### config.mk
export PLATFORM = ihp-sg13g2
export DESIGN_NAME = load_arbiter
export DESIGN_NICKNAME = d
export VERILOG_FILES = /design/src/rtl/load_arbiter.sv
export SDC_FILE = /design/constraint.sdc
export NUM_CORES = 1
export LEC_CHECK = 0
export ABC_CLOCK_PERIOD_IN_PS = 1600
export BUFFER_PORTS_ARGS = -buffer_cell sg13g2_buf_2
export CAP_MARGIN = 20
export CORE_AREA = 25 25 115 118
export DETAILED_ROUTE_END_ITERATION = 6
export DIE_AREA = 0 0 140 143
export GPL_TIMING_DRIVEN = 0
export PLACE_DENSITY = 0.9
export SLEW_MARGIN = 15
export SYNTH_ARGS = -nofsm -noshare
export SYNTH_HDL_FRONTEND = slang
export SYNTH_SLANG_ARGS = --single-unit
### constraint.sdc
create_clock -name clk -period 1.6 [get_ports clk]
set_input_delay 0.08 -clock clk [delete_from_list [all_inputs] [get_ports clk]]
set_output_delay 0.08 -clock clk [all_outputs]
set_load 0.03 [all_outputs]
### src/rtl/load_arbiter.sv
`default_nettype none
// ============================================================================
// Module   : load_arbiter
// Brief    : Round-robin arbiter that serializes imem/dmem byte writes and run
//            commands from NUM_REQ requesters onto the processor load channel.
//            Optional RUN watchdog is enabled by defining LOAD_ARB_TIMEOUT_EN.
// Revision : 1.0 - initial release
// ============================================================================
module load_arbiter #(
    parameter int NUM_REQ        = 4,
    parameter int GAP_CYCLES     = 2,
    parameter int TIMEOUT_CYCLES = 1024
) (
    input  logic                   clk,
    input  logic                   rst,
    input  logic [NUM_REQ-1:0]     req,
    input  logic [2*NUM_REQ-1:0]   cmd,
    input  logic [4*NUM_REQ-1:0]   addr,
    input  logic [8*NUM_REQ-1:0]   wdata,
    output logic [NUM_REQ-1:0]     ack,
    output logic                   busy,
    output logic                   mosi_out,
    output logic [1:0]             mode_out,
    input  logic                   done_in,
    output logic                   timeout_err
);

    localparam int                 c_PTR_W    = $clog2(NUM_REQ);
    localparam logic [c_PTR_W-1:0] c_PTR_MAX  = c_PTR_W'(NUM_REQ - 1);
    localparam logic [c_PTR_W:0]   c_NUM      = (c_PTR_W + 1)'(NUM_REQ);
    localparam logic [NUM_REQ-1:0] c_ONE      = NUM_REQ'(1);
    localparam logic [3:0]         c_GAP_LAST = 4'(GAP_CYCLES - 1);

    localparam logic [2:0] c_IDLE = 3'd0;
    localparam logic [2:0] c_SEND = 3'd1;
    localparam logic [2:0] c_GAP  = 3'd2;
    localparam logic [2:0] c_RUN  = 3'd3;
    localparam logic [2:0] c_DONE = 3'd4;

    if (NUM_REQ < 2 || NUM_REQ > 8 || GAP_CYCLES < 1 || GAP_CYCLES > 15 ||
        TIMEOUT_CYCLES < 3) begin : g_bad_params
        $error("load_arbiter: parameter out of legal range");
    end

    logic [2:0]         r_state;
    logic               r_busy;
    logic [NUM_REQ-1:0] r_ack;
    logic               r_mosi;
    logic [1:0]         r_mode;
    logic [c_PTR_W-1:0] r_ptr;
    logic [3:0]         r_addr;
    logic [7:0]         r_wdata;
    logic [3:0]         r_bitcnt;
    logic               r_phase;
    logic [3:0]         r_gap_cnt;
    logic [1:0]         r_run_cnt;

    logic               w_found;
    logic [c_PTR_W-1:0] w_win;
    logic [c_PTR_W:0]   w_sum;
    logic [1:0]         w_cmd_sel;
    logic [3:0]         w_addr_sel;
    logic [7:0]         w_wdata_sel;
    logic [12:0]        w_frame;
    logic               w_run_done;

    // Search begins just after the last winner and wraps modulo NUM_REQ.
    always_comb begin
        w_found = 1'b0;
        w_win   = r_ptr;
        w_sum   = '0;
        for (int i = 1; i <= NUM_REQ; i++) begin
            w_sum = {1'b0, r_ptr} + (c_PTR_W + 1)'(i);
            if (w_sum >= c_NUM) begin
                w_sum = w_sum - c_NUM;
            end
            if (!w_found && req[w_sum[c_PTR_W-1:0]]) begin
                w_found = 1'b1;
                w_win   = w_sum[c_PTR_W-1:0];
            end
        end
    end

    always_comb begin
        w_cmd_sel   = 2'b00;
        w_addr_sel  = 4'h0;
        w_wdata_sel = 8'h00;
        for (int k = 0; k < NUM_REQ; k++) begin
            if (w_win == c_PTR_W'(k)) begin
                w_cmd_sel   = cmd[2*k +: 2];
                w_addr_sel  = addr[4*k +: 4];
                w_wdata_sel = wdata[8*k +: 8];
            end
        end
    end

    assign w_frame    = {1'b0, r_wdata, r_addr};
    // The first two RUN cycles give the processor time to settle its mode.
    assign w_run_done = (r_run_cnt == 2'd2) && done_in;

`ifdef LOAD_ARB_TIMEOUT_EN
    localparam int             c_TO_W    = $clog2(TIMEOUT_CYCLES + 1);
    localparam logic [c_TO_W-1:0] c_TO_LAST = c_TO_W'(TIMEOUT_CYCLES - 1);
    logic [c_TO_W-1:0] r_to_cnt;
    logic              r_timeout_err;
    assign timeout_err = r_timeout_err;
`else
    assign timeout_err = 1'b0;
`endif

    always_ff @(posedge clk or posedge rst) begin
        if (rst) begin
            r_state   <= c_IDLE;
            r_busy    <= 1'b0;
            r_ack     <= '0;
            r_mosi    <= 1'b0;
            r_mode    <= 2'b00;
            r_ptr     <= c_PTR_MAX;
            r_addr    <= 4'h0;
            r_wdata   <= 8'h00;
            r_bitcnt  <= 4'd0;
            r_phase   <= 1'b0;
            r_gap_cnt <= 4'd0;
            r_run_cnt <= 2'd0;
`ifdef LOAD_ARB_TIMEOUT_EN
            r_to_cnt      <= '0;
            r_timeout_err <= 1'b0;
`endif
        end else begin
            r_ack <= '0;
            case (r_state)
                c_IDLE: begin
                    if (w_found) begin
                        r_ptr     <= w_win;
                        r_addr    <= w_addr_sel;
                        r_wdata   <= w_wdata_sel;
                        r_busy    <= 1'b1;
                        r_bitcnt  <= 4'd0;
                        r_phase   <= 1'b0;
                        r_run_cnt <= 2'd0;
`ifdef LOAD_ARB_TIMEOUT_EN
                        r_to_cnt  <= '0;
`endif
                        case (w_cmd_sel)
                            2'b01, 2'b10: begin
                                r_state <= c_SEND;
                                r_mode  <= w_cmd_sel;
                                r_mosi  <= w_addr_sel[0];
                            end
                            2'b11: begin
                                r_state <= c_RUN;
                                r_mode  <= 2'b11;
                                r_mosi  <= 1'b0;
                            end
                            default: begin
                                r_state <= c_DONE;
                                r_ack   <= c_ONE << w_win;
                            end
                        endcase
                    end
                end
                c_SEND: begin
                    if (!r_phase) begin
                        r_phase <= 1'b1;
                    end else begin
                        r_phase <= 1'b0;
                        if (r_bitcnt == 4'd12) begin
                            r_state   <= c_GAP;
                            r_mode    <= 2'b00;
                            r_mosi    <= 1'b0;
                            r_gap_cnt <= 4'd0;
                        end else begin
                            r_bitcnt <= r_bitcnt + 4'd1;
                            r_mosi   <= w_frame[r_bitcnt + 4'd1];
                        end
                    end
                end
                c_GAP: begin
                    if (r_gap_cnt == c_GAP_LAST) begin
                        r_state <= c_DONE;
                        r_ack   <= c_ONE << r_ptr;
                    end else begin
                        r_gap_cnt <= r_gap_cnt + 4'd1;
                    end
                end
                c_RUN: begin
                    if (r_run_cnt != 2'd2) begin
                        r_run_cnt <= r_run_cnt + 2'd1;
                    end
                    if (w_run_done) begin
                        r_state <= c_DONE;
                        r_mode  <= 2'b00;
                        r_ack   <= c_ONE << r_ptr;
                    end
`ifdef LOAD_ARB_TIMEOUT_EN
                    else if (r_to_cnt == c_TO_LAST) begin
                        r_state       <= c_DONE;
                        r_mode        <= 2'b00;
                        r_ack         <= c_ONE << r_ptr;
                        r_timeout_err <= 1'b1;
                    end else begin
                        r_to_cnt <= r_to_cnt + 1'b1;
                    end
`endif
                end
                c_DONE: begin
                    r_state <= c_IDLE;
                    r_busy  <= 1'b0;
                end
                default: begin
                    r_state <= c_IDLE;
                    r_busy  <= 1'b0;
                    r_mode  <= 2'b00;
                    r_mosi  <= 1'b0;
                end
            endcase
        end
    end

    assign ack      = r_ack;
    assign busy     = r_busy;
    assign mosi_out = r_mosi;
    assign mode_out = r_mode;

endmodule
`default_nettype wire
# [Word-level counts from Yosys, hierarchy flattened]
# Index checks and enable logic that the tools add are counted.
# W data, S select, Z words.
[totals] regBits=36 in_bits=63 out_inout_bits=9
[op_classes] n_addsub=11 n_lt_le_gt_ge=9 n_eq_ne=23 n_shift=2 n_mux=73 bitwise_logic=3 n_reduce_logical=26
[op_table] operator="$mux W4" n=14
[op_table] operator="$mux W2" n=18
[op_table] operator="$mux W8" n=4
[op_table] operator="$ne A2 B2 Y1 const B" n=9
[op_table] operator="$pmux W4 S2" n=2
[op_table] operator="$mux W1" n=15
[op_table] operator="$mux W3" n=5
[op_table] operator="$ge A3 B3 Y1 const B" n=4
[op_table] operator="$lt A2 B3 Y1 const B" n=4
[op_table] operator="$pmux W3 S4" n=1
[op_table] operator="$pmux W4 S3" n=1
[op_table] operator="$reduce_and A4 Y1" n=3
[op_table] operator="$eq A2 B2 Y1 const B" n=5
[op_table] operator="$reduce_or A3 Y1" n=3
[op_table] operator="$add A4 B1 Y4 const B" n=2
[op_table] operator="$bmux W1 S2" n=4
[op_table] operator="$pmux W2 S2" n=2
[op_table] operator="$pmux W2 S4" n=1
[op_table] operator="$shl A1 B2 Y4 const A" n=2
[op_table] operator="$sub A2 B1 Y2 const B" n=4
[op_table] operator="$add A2 B2 Y3 const B" n=2
[op_table] operator="$eq A3 B2 Y1 const B" n=2
[op_table] operator="$pmux W1 S2" n=3
[op_table] operator="$pmux W3 S2" n=1
[op_table] operator="23 further kinds" n=36

# [Logic depth before layout (Yosys ltp)]
# Gate-level depths: netlist of run 1.
[logic_depth] ltp_word=25 depth_mapped=9

# [Worst setup path before layout of run 1]
# No wires, ideal clock.
[synth_timing] path_kind="register -> register" start="register r_ptr[0]" end="register r_mosi, in the netlist mosi_out" setup_ns=0.122 t_arrival_ns=1.097 required_time_ns=1.478 path_slack_ns=0.381 stages_incl_launch_ff=9 path_buffers=1 period_less_slack_ns=1.219 path_cell_list="dfrbpq_1 > nand2_1 > a21o_1 > o21ai_1 > buf_8 > mux4_1 > and2_1 > nor2_1 > mux2_1"
[synth_via] elab_chain_cells=25 elab_cells_between_ends=60 classes_between="8 x add/sub; 4 x order compare; 8 x eq/ne; 31 x mux; 9 x reduce/logical"
[synth_rtl] item="from (decl)" line_no="50" source="logic [c_PTR_W-1:0] r_ptr;"
[synth_rtl] item="from (signal assigned)" line_no="118" source="r_ptr <= c_PTR_MAX;"
[synth_rtl] item="from (signal assigned)" line_no="134" source="r_ptr <= w_win;"
[synth_rtl] item="$add A2 B1 Y3" line_no="73" source="w_sum = {1'b0, r_ptr} + (c_PTR_W + 1)'(i);"
[synth_rtl] item="$ge A3 B3 Y1 or $sub A2 B1 Y2 (tied branches)" line_no="74, 75"
[synth_rtl] item="$mux W2" line_no="74" source="if (w_sum >= c_NUM) begin"
[synth_rtl] item="$bmux W1 S2" line_no="77" source="if (!w_found && req[w_sum[c_PTR_W-1:0]]) begin"
[synth_rtl] item="$mux W1 (not written as such)" line_no="77"
[synth_rtl] item="$mux W1" line_no="77"
[synth_rtl] item="$logic_not A1 Y1" line_no="77"
[synth_rtl] item="$logic_and A1 B1 Y1" line_no="77"
[synth_rtl] item="[... 6 more ...]"
[synth_rtl] item="$mux W2" line_no="77"
[synth_rtl] item="$logic_not A2 Y1" line_no="89" source="if (w_win == c_PTR_W'(k)) begin"
[synth_rtl] item="$mux W2 (4 in a row)" line_no="89"
[synth_rtl] item="$eq A2 B1 Y1 or $eq A2 B2 Y1 (tied branches)" line_no="144" source="case (w_cmd_sel)"
[synth_rtl] item="$reduce_or A2 Y1"
[synth_rtl] item="$pmux W1 S2" line_no="144"
[synth_rtl] item="$mux W1" line_no="133" source="if (w_found) begin"
[synth_rtl] item="$pmux W1 S3" line_no="131" source="case (r_state)"
[synth_rtl] item="to (signal assigned)" line_no="148" source="r_mosi <= w_addr_sel[0];"
[synth_rtl] item="to (signal assigned)" line_no="174" source="r_mosi <= w_frame[r_bitcnt + 4'd1];"
[synth_rtl] item="to (decl)" line_no="48" source="logic r_mosi;"
# Several ways; a longest one is shown, not always the timed one. The select of a mux whose other input is x is not followed.
# A chain may end at the register's enable or synchronous reset.

# [Final worst setup path of run 1]
[layout_timing] start="register r_state[2]" end="register r_wdata[1]"
[layout_via] elab_chain_cells=2
[layout_rtl] item="from (decl)" line_no="45" source="logic [2:0] r_state;"
[layout_rtl] item="from (signal assigned)" line_no="113" source="r_state <= c_IDLE;"
[layout_rtl] item="from (signal assigned)" line_no="146" source="r_state <= c_SEND;"
[layout_rtl] item="from (signal assigned)" line_no="151" source="r_state <= c_RUN;"
[layout_rtl] item="$logic_not A3 Y1" line_no="131"
[layout_rtl] item="$reduce_and A2 Y1 (no source line)"
[layout_rtl] item="to (signal assigned)" line_no="136" source="r_wdata <= w_wdata_sel;"
[layout_rtl] item="to (decl)" line_no="52" source="logic [7:0] r_wdata;"
# No other way between the ends.

==> metrics, run 1 <==
Overall Global Routing Usage 6.83%; Clk pin slew, worst setup/hold paths 40 ps; Filler Cell Count around 380; std cell rows 24; r2r worst-path depth 9; Finished Cell Area 5160 um^2; layout net count 402; R2R Path Start r_state[2]; Achievable Freq 0.657 GHz; Max FO, Critical Path 8; CTS buffer count 9; CP Class reg2reg; Hold Path End ack[0]; placer congestion estimate 0.557; flop-to-flop setup slack 80 ps; Ant. Diodes 0; wire length per cell 29.1 um; worst relative slew slack 85.3%; MaxCap Viol Count 0; Leakage 225 nW; Placed Cells 327; Power Density 824 nW/um^2; synthesized flop and latch total 36; top_reg_cell synth dfrbpq_1; Vias 2239; Die Span Y 143 um; Hold Crit Start cmd[0]; CP Data Required Time 1710 ps; max-fanout violation count 0; Avg Vias per Cell 6.57; Yosys top cell by area dfrbpq_1; Hold/Removal Path Class in2reg; Hold WS between 100 and 150 ps; switch share 29.7%; Startpoint Class flop; gr ovfl total 0; clk root buf buf_4; # Taps 0; yosys warns 1; Hold Violations, Final 0; synth unique cells 29; Metal4 routed WL ~610 um; Clock Power Share under 10%; Max clock buf depth 2; sequential share of power 43.5%; Worst Skew between 3 and 4 ps; antenna viol nets, final 0; Iter 0 DRT Violations approximately 230; Initial Util 52.1%; Synth top cells by count dfrbpq_1 (36), o21ai_1 (34), nand2_1 (20), mux2_1 (19), nor2_1 (18); peak supply drop 7.94 mV; CTS tree built; Final Cycle Share 95.2%; nature of the critical path endpoint flop; first-pass GRT wire length 14.8 mm; 1st-pass router iterations 4; drt total wl 9.93 mm; post-layout util 63.7%; Die W 140 um; hold depth 4; RR Endpoint r_wdata[1]; vias in the first global route 2119; P&R area growth vs syn 22.4%; IO buf count 70; CTS sink count 36; Setup violations, final 0; Mapped Cells 240; Int Power 2.99 mW; post-synth net total 303; sequential area share after synthesis 41.8%; core box area 8100 um^2; share of cells above drive strength 1 between 20% and 30%; status finished, final reports clean; post-synth top area share 41.8%; Crit path arrival time 1630 ps; minimum clock period 1520 ps; die area approximately 20000 um^2; length of routed wiring on Metal2 5.39 mm; Avg Cell Area, Syn 17.6 um^2; final cell count without fillers 341; DRC Markers 0; top-count cell post-synth dfrbpq_1; hold buffer count at CTS 0; # H-tree levels 3; Cell Area, Synth 4220 um^2; Final Slew Violations 0; logic gate share of total power between 40% and 50%; unrepaired setup endpoints after global routing no; top post-synthesis cells by area dfrbpq_1 (42%), mux4_1 (13%), mux2_1 (8.2%), o21ai_1 (7.3%), nand2_1 (3.4%); Tot Pwr 4.25 mW; antenna violations before repair 0; Clock Latency Late Sink around 220 ps; HPWL after DPL ~8.2 mm; largest net degree at the start of global routing 9; Worst Max-Slew Pin Slew between 300 and 400 ps; NetSw 1.26 mW; Metal3 Wirelength 3.93 mm; io pins 72; Post-Place Cell Area 4980 um^2
-- through the flow --
stage	setup TNS (ps)	setup slack [ps]
after floorplan	0	381
after global placement	0	276
after detailed placement	-1930	-200
after CTS	0	19.4
after global routing	0	8.54
final	0	77.5
-- layout by cell type, fill, tap and decap left out, types with 13 or more instances in the layout --
cell type	instances
buf_2	80
dfrbpq_1	35
o21ai_1	34
nand2_1	20
mux2_1	19
nor2_1	18
buf_1	16
inv_1	15
mux4_1	14
buf_4	13
-- registers in the layout, indices dropped and copies added (netlist names), 2 cells and up --
name       flops
r_addr         4
mode_out       2
r_run_cnt      2
r_state        3
r_ptr          2
r_bitcnt       4
r_wdata        8
r_gap_cnt      4
ack            4
-- critical path, stage by stage (launching register included) --
cell      delay, ps
dfrbpq_1        170
buf_2            80
buf_2           130
nor3_2          140
nor2b_1         150
buf_4           130
buf_2           150
buf_4           140
buf_2           140
mux2_1          180
-- power by group through the flow --
stage / Combinational [mW] / Clock (mW) / Sequential [mW]
after detailed placement: 1.92 / 0 / 1.86
after global routing: 2.15 / 0.468 / 1.88
after global placement: 1.79 / 0 / 1.85
after CTS: 1.95 / 0.425 / 1.85
final: 1.99 / 0.414 / 1.85
after floorplan: 1.45 / 0 / 1.87
-- kinds of logic (layout without fill, tap and decap cells) --
logic type,count (synthesis),in the layout,share of synthesized area (%)
buf+inv,25,126,5.29
flops,36,36,41.8
other cells,1,1,0.172
compound gates,55,55,12.7
simple gates,89,89,18.8
mux,33,33,20.8
xor+xnor,1,1,0.344
-- layer usage --
| layer | track usage [%] | up-vias | part of all wire (%) |
|---|---|---|---|
| Metal5 | 0 | - | 0 |
| Metal4 | 0.238 | 0 | 6.1 |
| Metal3 | 9.15 | 116 | 40 |
| Metal2 | 19.4 | 1009 | 54 |
| Metal1 | - | 1114 | - |
-- cell type report --
type	count	area (um^2)	share of cell area [%]
Multi-Input combinational cell	178	2230	43.2
Sequential cell	36	1770	34.2
Timing Repair Buffer	88	784	15.2
Buffer	14	163	3.16
Clock buffer	9	131	2.53
Inverter	11	59.9	1.16
Clock inverter	4	21.8	0.422
Tie cell	1	7.26	0.141
-- what timing repair did --
action / 4_1_cts / 5_1_grt
endpoints found under the setup margin: 15 / 10
setup buffers: 0 / 1
gates resized for setup: 6 / 4
pin swaps: 0 / 1
-- how the worst max path moves through the flow --
| stage | endpoint | slack [ps] | cells after the start | from |
|---|---|---|---|---|
| after CTS | r_wdata[1] | 20 | 10 | r_ptr[0] |
| after floorplan | mosi_out | 380 | 8 | r_ptr[0] |
| after global placement | r_addr[3] | 280 | 6 | r_ptr[0] |
| after global routing | r_wdata[3] | 9 | 7 | r_ptr[1] |
| after detailed placement | r_wdata[1] | -200 | 9 | r_state[2] |
| final | r_wdata[1] | 80 | 9 | r_state[2] |
Power figures use the tool's default switching activity.
==> run 2, diff against run 1 <==
==> config.mk (replaced) <==
export PLATFORM = ihp-sg13g2
export DESIGN_NAME = load_arbiter
export DESIGN_NICKNAME = d
export VERILOG_FILES = /design/src/rtl/load_arbiter.sv
export SDC_FILE = /design/constraint.sdc
export NUM_CORES = 1
export LEC_CHECK = 0
export ABC_CLOCK_PERIOD_IN_PS = 1860
export BUFFER_PORTS_ARGS = -buffer_cell sg13g2_buf_2
export CAP_MARGIN = 20
export CORE_AREA = 25 25 112 115
export DETAILED_ROUTE_END_ITERATION = 6
export DIE_AREA = 0 0 137 140
export GPL_TIMING_DRIVEN = 0
export PLACE_DENSITY = 0.95
export SLEW_MARGIN = 15
export SYNTH_ARGS = -nofsm -noshare
export SYNTH_HDL_FRONTEND = slang
export SYNTH_SLANG_ARGS = --single-unit
==> constraint.sdc (replaced) <==
create_clock -name clk -period 1.86 [get_ports clk]
set_input_delay 0.093 -clock clk [delete_from_list [all_inputs] [get_ports clk]]
set_output_delay 0.093 -clock clk [all_outputs]
set_load 0.03 [all_outputs]
==> run 2 against run 1 <==
Effect of this change: cell count is 0.29% lower; global-route usage is 0.97 points higher; critical endpoint is now ack[3]; critical path depth is 1 higher; count of clock-buffer cells in the layout stayed put; critical path type unchanged; clock power is 13% lower; total power is 14% lower; first-iteration DRC count is 6.2% higher; sequential share of layout area is 0.17 points higher; highest routed layer is now Metal5.
==> metrics, run 2 (synthesis gave the netlist of run 1 again) <==
footprint of the multi-input gates about 2200 um^2; top cell family by delay on the critical path buffers and inverters; 1st-pass router iterations 6; register area 1760 um^2; commonest cells after routing, fill and taps aside buf_2 (76), dfrbpq_1 (36), o21ai_1 (34); max-fanout violation count 0; Max clock buf depth 2; Hold Violations, Final 0; # H-tree levels 3; Hold/Removal Path Class in2reg; vias in the first global route 2317; Crit path arrival time 1810 ps; CTS tree built; Power Density 715 nW/um^2; PnR worst setup slack 135 ps; first-pass GRT wire length 16.6 mm; share of cells above drive strength 1 26.8%; Startpoint Class flop; Die Span Y between 100 and 150 um; die area 19200 um^2; HPWL after DPL between 8 and 9 mm; placer congestion estimate a little under 0.6; Worst Path Buf+Inv 5; Final Cycle Share 92.7%; flop-to-flop setup slack 140 ps; antenna violations before repair 0; minimum clock period 1720 ps; CP cell instances nand2_1, a21o_1, o21ai_1, buf_8, buf_8, buf_2, buf_2, buf_1, nand3b_1, o21ai_1; Worst Skew between 6 and 7 ps; Filler Cell Count between 300 and 400; Hold Crit Start cmd[0]; r2r worst-path depth 10; peak supply drop 9.15 mV; Setup violations, final 0; Leakage 187 nW; Clock Latency Late Sink 220 ps; critical path's largest stage delay 250 ps; Clk pin slew, worst setup/hold paths 40 ps; RR Endpoint ack[3]; drt total wl about 11 mm; io pins 72; Worst Max-Slew Pin Slew roughly 380 ps; final cell count without fillers 340; max reg flops 8; core box area 7510 um^2; Avg Vias per Cell around 6.9; R2R Path Start r_ptr[0]; Post-Place Cell Area 4980 um^2; Max FO, Critical Path 8; std cell rows 23; postcts setup bufs 0; Overall Global Routing Usage 7.80%; wire length per cell 32.1 um; Ant. Diodes 0; MaxCap Viol Count 0; CTS sink count 36; DRC Markers 0; nature of the critical path endpoint flop; Finished Cell Area 5130 um^2; most common cell after layout, fill and taps aside buf_2; gr ovfl total 0; Largest Register r_wdata; Achievable Freq 0.580 GHz; IO buf count 70; unrepaired setup endpoints after global routing no; CTS buffer count 9; P&R area growth vs syn 21.7%; Placed Cells ~330; CP Class reg2reg; status finished, final reports clean; Initial Util 56.1%; antenna viol nets, final 0; DP Worst Slack 77.9 ps; Hold WS roughly 110 ps; Slowest cell on crit path dfrbpq_1; hold depth 4; Vias roughly 2400; Iter 0 DRT Violations 241; # Taps 0; Setup TNS Final 0 ps; clk root buf buf_4; layout net count 401; Final Slew Violations 0; Die W 137 um; worst relative slew slack between 80 and 90%; Hold Path End ack[0]; CP Data Required Time about 1900 ps; largest net degree at the start of global routing 9
==> run 2: cell types whose count changed in the layout (fill, tap and decap cells not counted), sizes merged <==
cell,before,now
buf,111,110
==> run 2: worst max path at each step <==
| stage | endpoint | slack, ps | cells after the start | start |
|---|---|---|---|---|
| after CTS | ack[3] | 30 | 10 | r_ptr[0] |
| after floorplan | mosi_out | 640 | 8 | r_ptr[0] |
| after detailed placement | r_wdata[0] | 80 | 9 | r_state[2] |
| final | ack[3] | 140 | 10 | r_ptr[0] |
| after global routing | ack[3] | 30 | 10 | r_ptr[0] |
| after global placement | r_wdata[1] | 550 | 6 | r_ptr[0] |
==> run 2: cell type report <==
class / instances / area share (%)
repair buffers: 87 / 14.9
clock inverters: 4 / 0.424
plain buffers: 14 / 3.18
tie cells: 1 / 0.141
clock buffers: 9 / 2.55
flip-flops and latches: 36 / 34.4
inverters: 11 / 1.17
multi-input cells: 178 / 43.3
==> run 2: what timing repair did <==
action	4_1_cts	5_1_grt
endpoints found under the setup margin	0	12
resized for setup	0	2
hold buffers	0	0
==> run 2: worst min-delay path: stages <==
cell and delay [ps]:
buf_2 70, nor2_1 40, nand3_1 50, o21ai_1 50
==> run 2: through the flow <==
step | util [%] | power (mW)
after floorplan | - | 2.85
after global placement | 64.6 | 3.13
after detailed placement | 66.2 | 3.26
final | 68.3 | 3.67
after global routing | 68.3 | 3.86
after CTS | 68.3 | 3.65
==> run 2: layer usage <==
metal | vias to the layer above | global-route usage, % | routed length (um)
Metal5 | - | 0 | 1
Metal4 | 2 | 1.09 | 1090
Metal3 | 177 | 11.1 | 4490
Metal2 | 1071 | 20.3 | 5340
Metal1 | 1107 | - | -
==> run 2: where the power goes <==
group	total, mW	switching, mW	internal, mW
sequential	1.59	0.120	1.47
combinational	1.72	0.823	0.894
clock	0.361	0.178	0.183
==> run 3, diff against run 2 <==
--- a/config.mk
+++ b/config.mk
@@ -5,12 +5,13 @@
 export SDC_FILE = /design/constraint.sdc
 export NUM_CORES = 1
 export LEC_CHECK = 0
+export ABC_AREA = 1
 export ABC_CLOCK_PERIOD_IN_PS = 1860
 export BUFFER_PORTS_ARGS = -buffer_cell sg13g2_buf_2
 export CAP_MARGIN = 20
-export CORE_AREA = 25 25 112 115
+export CORE_AREA = 25 25 113 116
 export DETAILED_ROUTE_END_ITERATION = 6
-export DIE_AREA = 0 0 137 140
+export DIE_AREA = 0 0 138 141
 export GPL_TIMING_DRIVEN = 0
 export PLACE_DENSITY = 0.95
 export SLEW_MARGIN = 15
==> run 3 against run 2 <==
Effect of this change: die area up 1.4%; synthesized cell count increased by 38%; non-clock buffer count up 15; critical path depth is 8 higher; clock skew is 2.0 ps higher; via count rose by 18%; cell area up 6.5%; fmax fell by 6.3%; utilization increased by 3.6 points; highest routed layer is now Metal4; register-to-register slack worse by 120 ps.
==> metrics, run 3 <==
status finished, final reports clean; std cell rows 23; post-synth net total 395; io pins 72; wire length per cell 25.8 um; footprint of the multi-input gates ~2300 um^2; hold depth 4; Hold Violations, Final 0; Achievable Freq 0.543 GHz; max-fanout violation count 0; Clk pin slew, worst setup/hold paths approximately 40 ps; worst relative slew slack roughly 90%; DRC Markers 0; Hold/Removal Path Class in2reg; most common cell after layout, fill and taps aside nand2_1; top post-synthesis cells by area dfrbpq_1 (41%), nand2_1 (17%), nand3_1 (6.1%), o21ai_1 (4.8%), mux2_1 (4.6%); Crit path arrival time 1920 ps; Finished Cell Area between 5000 and 6000 um^2; # H-tree levels 3; Die Span Y roughly 140 um; max reg flops 8; register area 1770 um^2; 1st-pass router iterations 4; Synth top cells by count nand2_1 (101), dfrbpq_1 (36), inv_1 (32), nand3_1 (29), nor2_1 (24); CTS sink count 36; post-synth top area share 40.8%; nature of the critical path endpoint flop; Startpoint Class flop; Mapped Cells 332; Setup violations, final 0; sequential area share after synthesis 40.8%; gr ovfl total 0; Die W 138 um; Clock Latency Late Sink 220 ps; Max clock buf depth 2; clk root buf buf_4; r2r worst-path depth 18; synth unique cells 29; CP Class reg2reg; top-count cell post-synth nand2_1; MaxCap Viol Count 0; CP Data Required Time 1940 ps; minimum clock period 1840 ps; antenna violations before repair 0; synthesized flop and latch total 36; Largest Register r_wdata; # Taps 0; Post-Place Cell Area 5060 um^2; Final Slew Violations 0; Max FO, Critical Path 8; Worst Max-Slew Pin Slew 269 ps; Initial Util 57.0%; core box area approximately 7600 um^2; die area around 19000 um^2; antenna viol nets, final 0; largest net degree at the start of global routing 9; Iter 0 DRT Violations around 350; CTS tree built; P&R area growth vs syn 26.3%; vias in the first global route 2475; Avg Vias per Cell 6.16; Filler Cell Count 332; Ant. Diodes 0; commonest cells after routing, fill and taps aside nand2_1 (97), buf_2 (76), inv_1 (35), dfrbpq_1 (35), buf_1 (33); yosys warns 1; Vias 2791; Avg Cell Area, Syn 13.0 um^2; Yosys top cell by area dfrbpq_1; hold buffer count at CTS 0; Final Cycle Share roughly 99%; drt total wl 11.7 mm; share of cells above drive strength 1 26.3%; Worst Skew ~8.1 ps; Cell Area, Synth 4330 um^2; placer congestion estimate slightly below 0.6; IO buf count 70; CTS buffer count 9; Overall Global Routing Usage 7.25%; HPWL after DPL 8.57 mm; first-pass GRT wire length 16.1 mm; top_reg_cell synth dfrbpq_1; layout net count 514
-- run 3: cell types whose count changed after synthesis, moves of 7 or more --
| cell | delta |
|---|---|
| mux4_1 | -14 |
| nand2_1 | +81 |
| o21ai_1 | -11 |
| inv_1 | +21 |
| nor2_2 | +8 |
| mux2_1 | -8 |
| nand3_1 | +20 |
| nand2_2 | +7 |
| a22oi_1 | +7 |
-- run 3: critical path, cell delays in order (launching register included) --
cell and delay [ps]:
dfrbpq_2 220, inv_4 30, buf_2 110, nand2_1 80, nand2_1 100, nand2_1 80, nand2_1 100, nor2_1 90
nor2b_1 60, nor2_2 120, nor2_2 80, nand2_1 60, nand2_1 70, nor2_2 100, nand3_1 120, buf_4 110
nand2b_1 60, nand2_1 60, o21ai_1 60
-- run 3: final timing paths --
kind	startpoint	to	slack (ps)
max in group asynchronous	rst	ack[0]	1070
hold / removal	addr[1]	r_addr[1]	160
hold reg to reg	mosi_out	mosi_out	290
setup reg to reg	r_ptr[0]	mode_out[1]	20
setup / recovery	r_ptr[0]	mode_out[1]	20
min in group asynchronous	rst	r_gap_cnt[3]	200
-- run 3: timing repair --
item	CTS	global route
setup buffers	3	21
resized for setup	10	10
pin swaps	2	15
endpoints found under the setup margin	22	27
-- run 3: layout make-up --
cell class | count | area share, %
multi-input cells | 253 | 42.2
flip-flops and latches | 36 | 32.3
repair buffers | 108 | 17.5
inverters | 34 | 3.55
clock buffers | 9 | 2.39
plain buffers | 8 | 1.53
clock inverters | 4 | 0.398
tie cells | 1 | 0.133
-- run 3: cells by family (layout without fill, tap and decap cells) --
group | after synthesis | after routing | synth area share (%)
AOI/OAI and AO/OA | 46 | 46 | 10.3
xor gates and xnor gates | 6 | 6 | 2.01
buffers and inverters | 42 | 163 | 6.38
DFF | 36 | 36 | 40.8
muxes | 11 | 11 | 4.61
other | 1 | 1 | 0.168
and+or+nand+nor | 190 | 190 | 35.7
-- run 3: stage by stage --
| step | setup TNS, ps | setup slack, ps | utilization [%] | std cells | hold slack, ps |
|---|---|---|---|---|---|
| finish | 0 | 19.0 | 72.0 | 453 | 157 |
| global route | -1100 | -146 | 72.0 | 453 | 138 |
| CTS | 0 | 13.6 | 69.3 | 432 | 145 |
| detailed placement | -3300 | -268 | 66.7 | 416 | 285 |
| global placement | 0 | 141 | 65.3 | 402 | 281 |
| floorplan | 0 | 381 | - | 332 | 282 |
-- run 3: routing by layer --
metal   routed length [um]  GRT usage [%]  vias up  part of all wire [%]
Metal2                5960           19.5     1238                    51
Metal5                   0              0        -                     0
Metal4                1060              0        0                   9.1
Metal3                4680           10.6      193                    40
Metal1                   -              -     1360                     -
Power of run 3 is not shown: default switching activity piles up to over one toggle a cycle in this logic, so the estimate is an artifact.
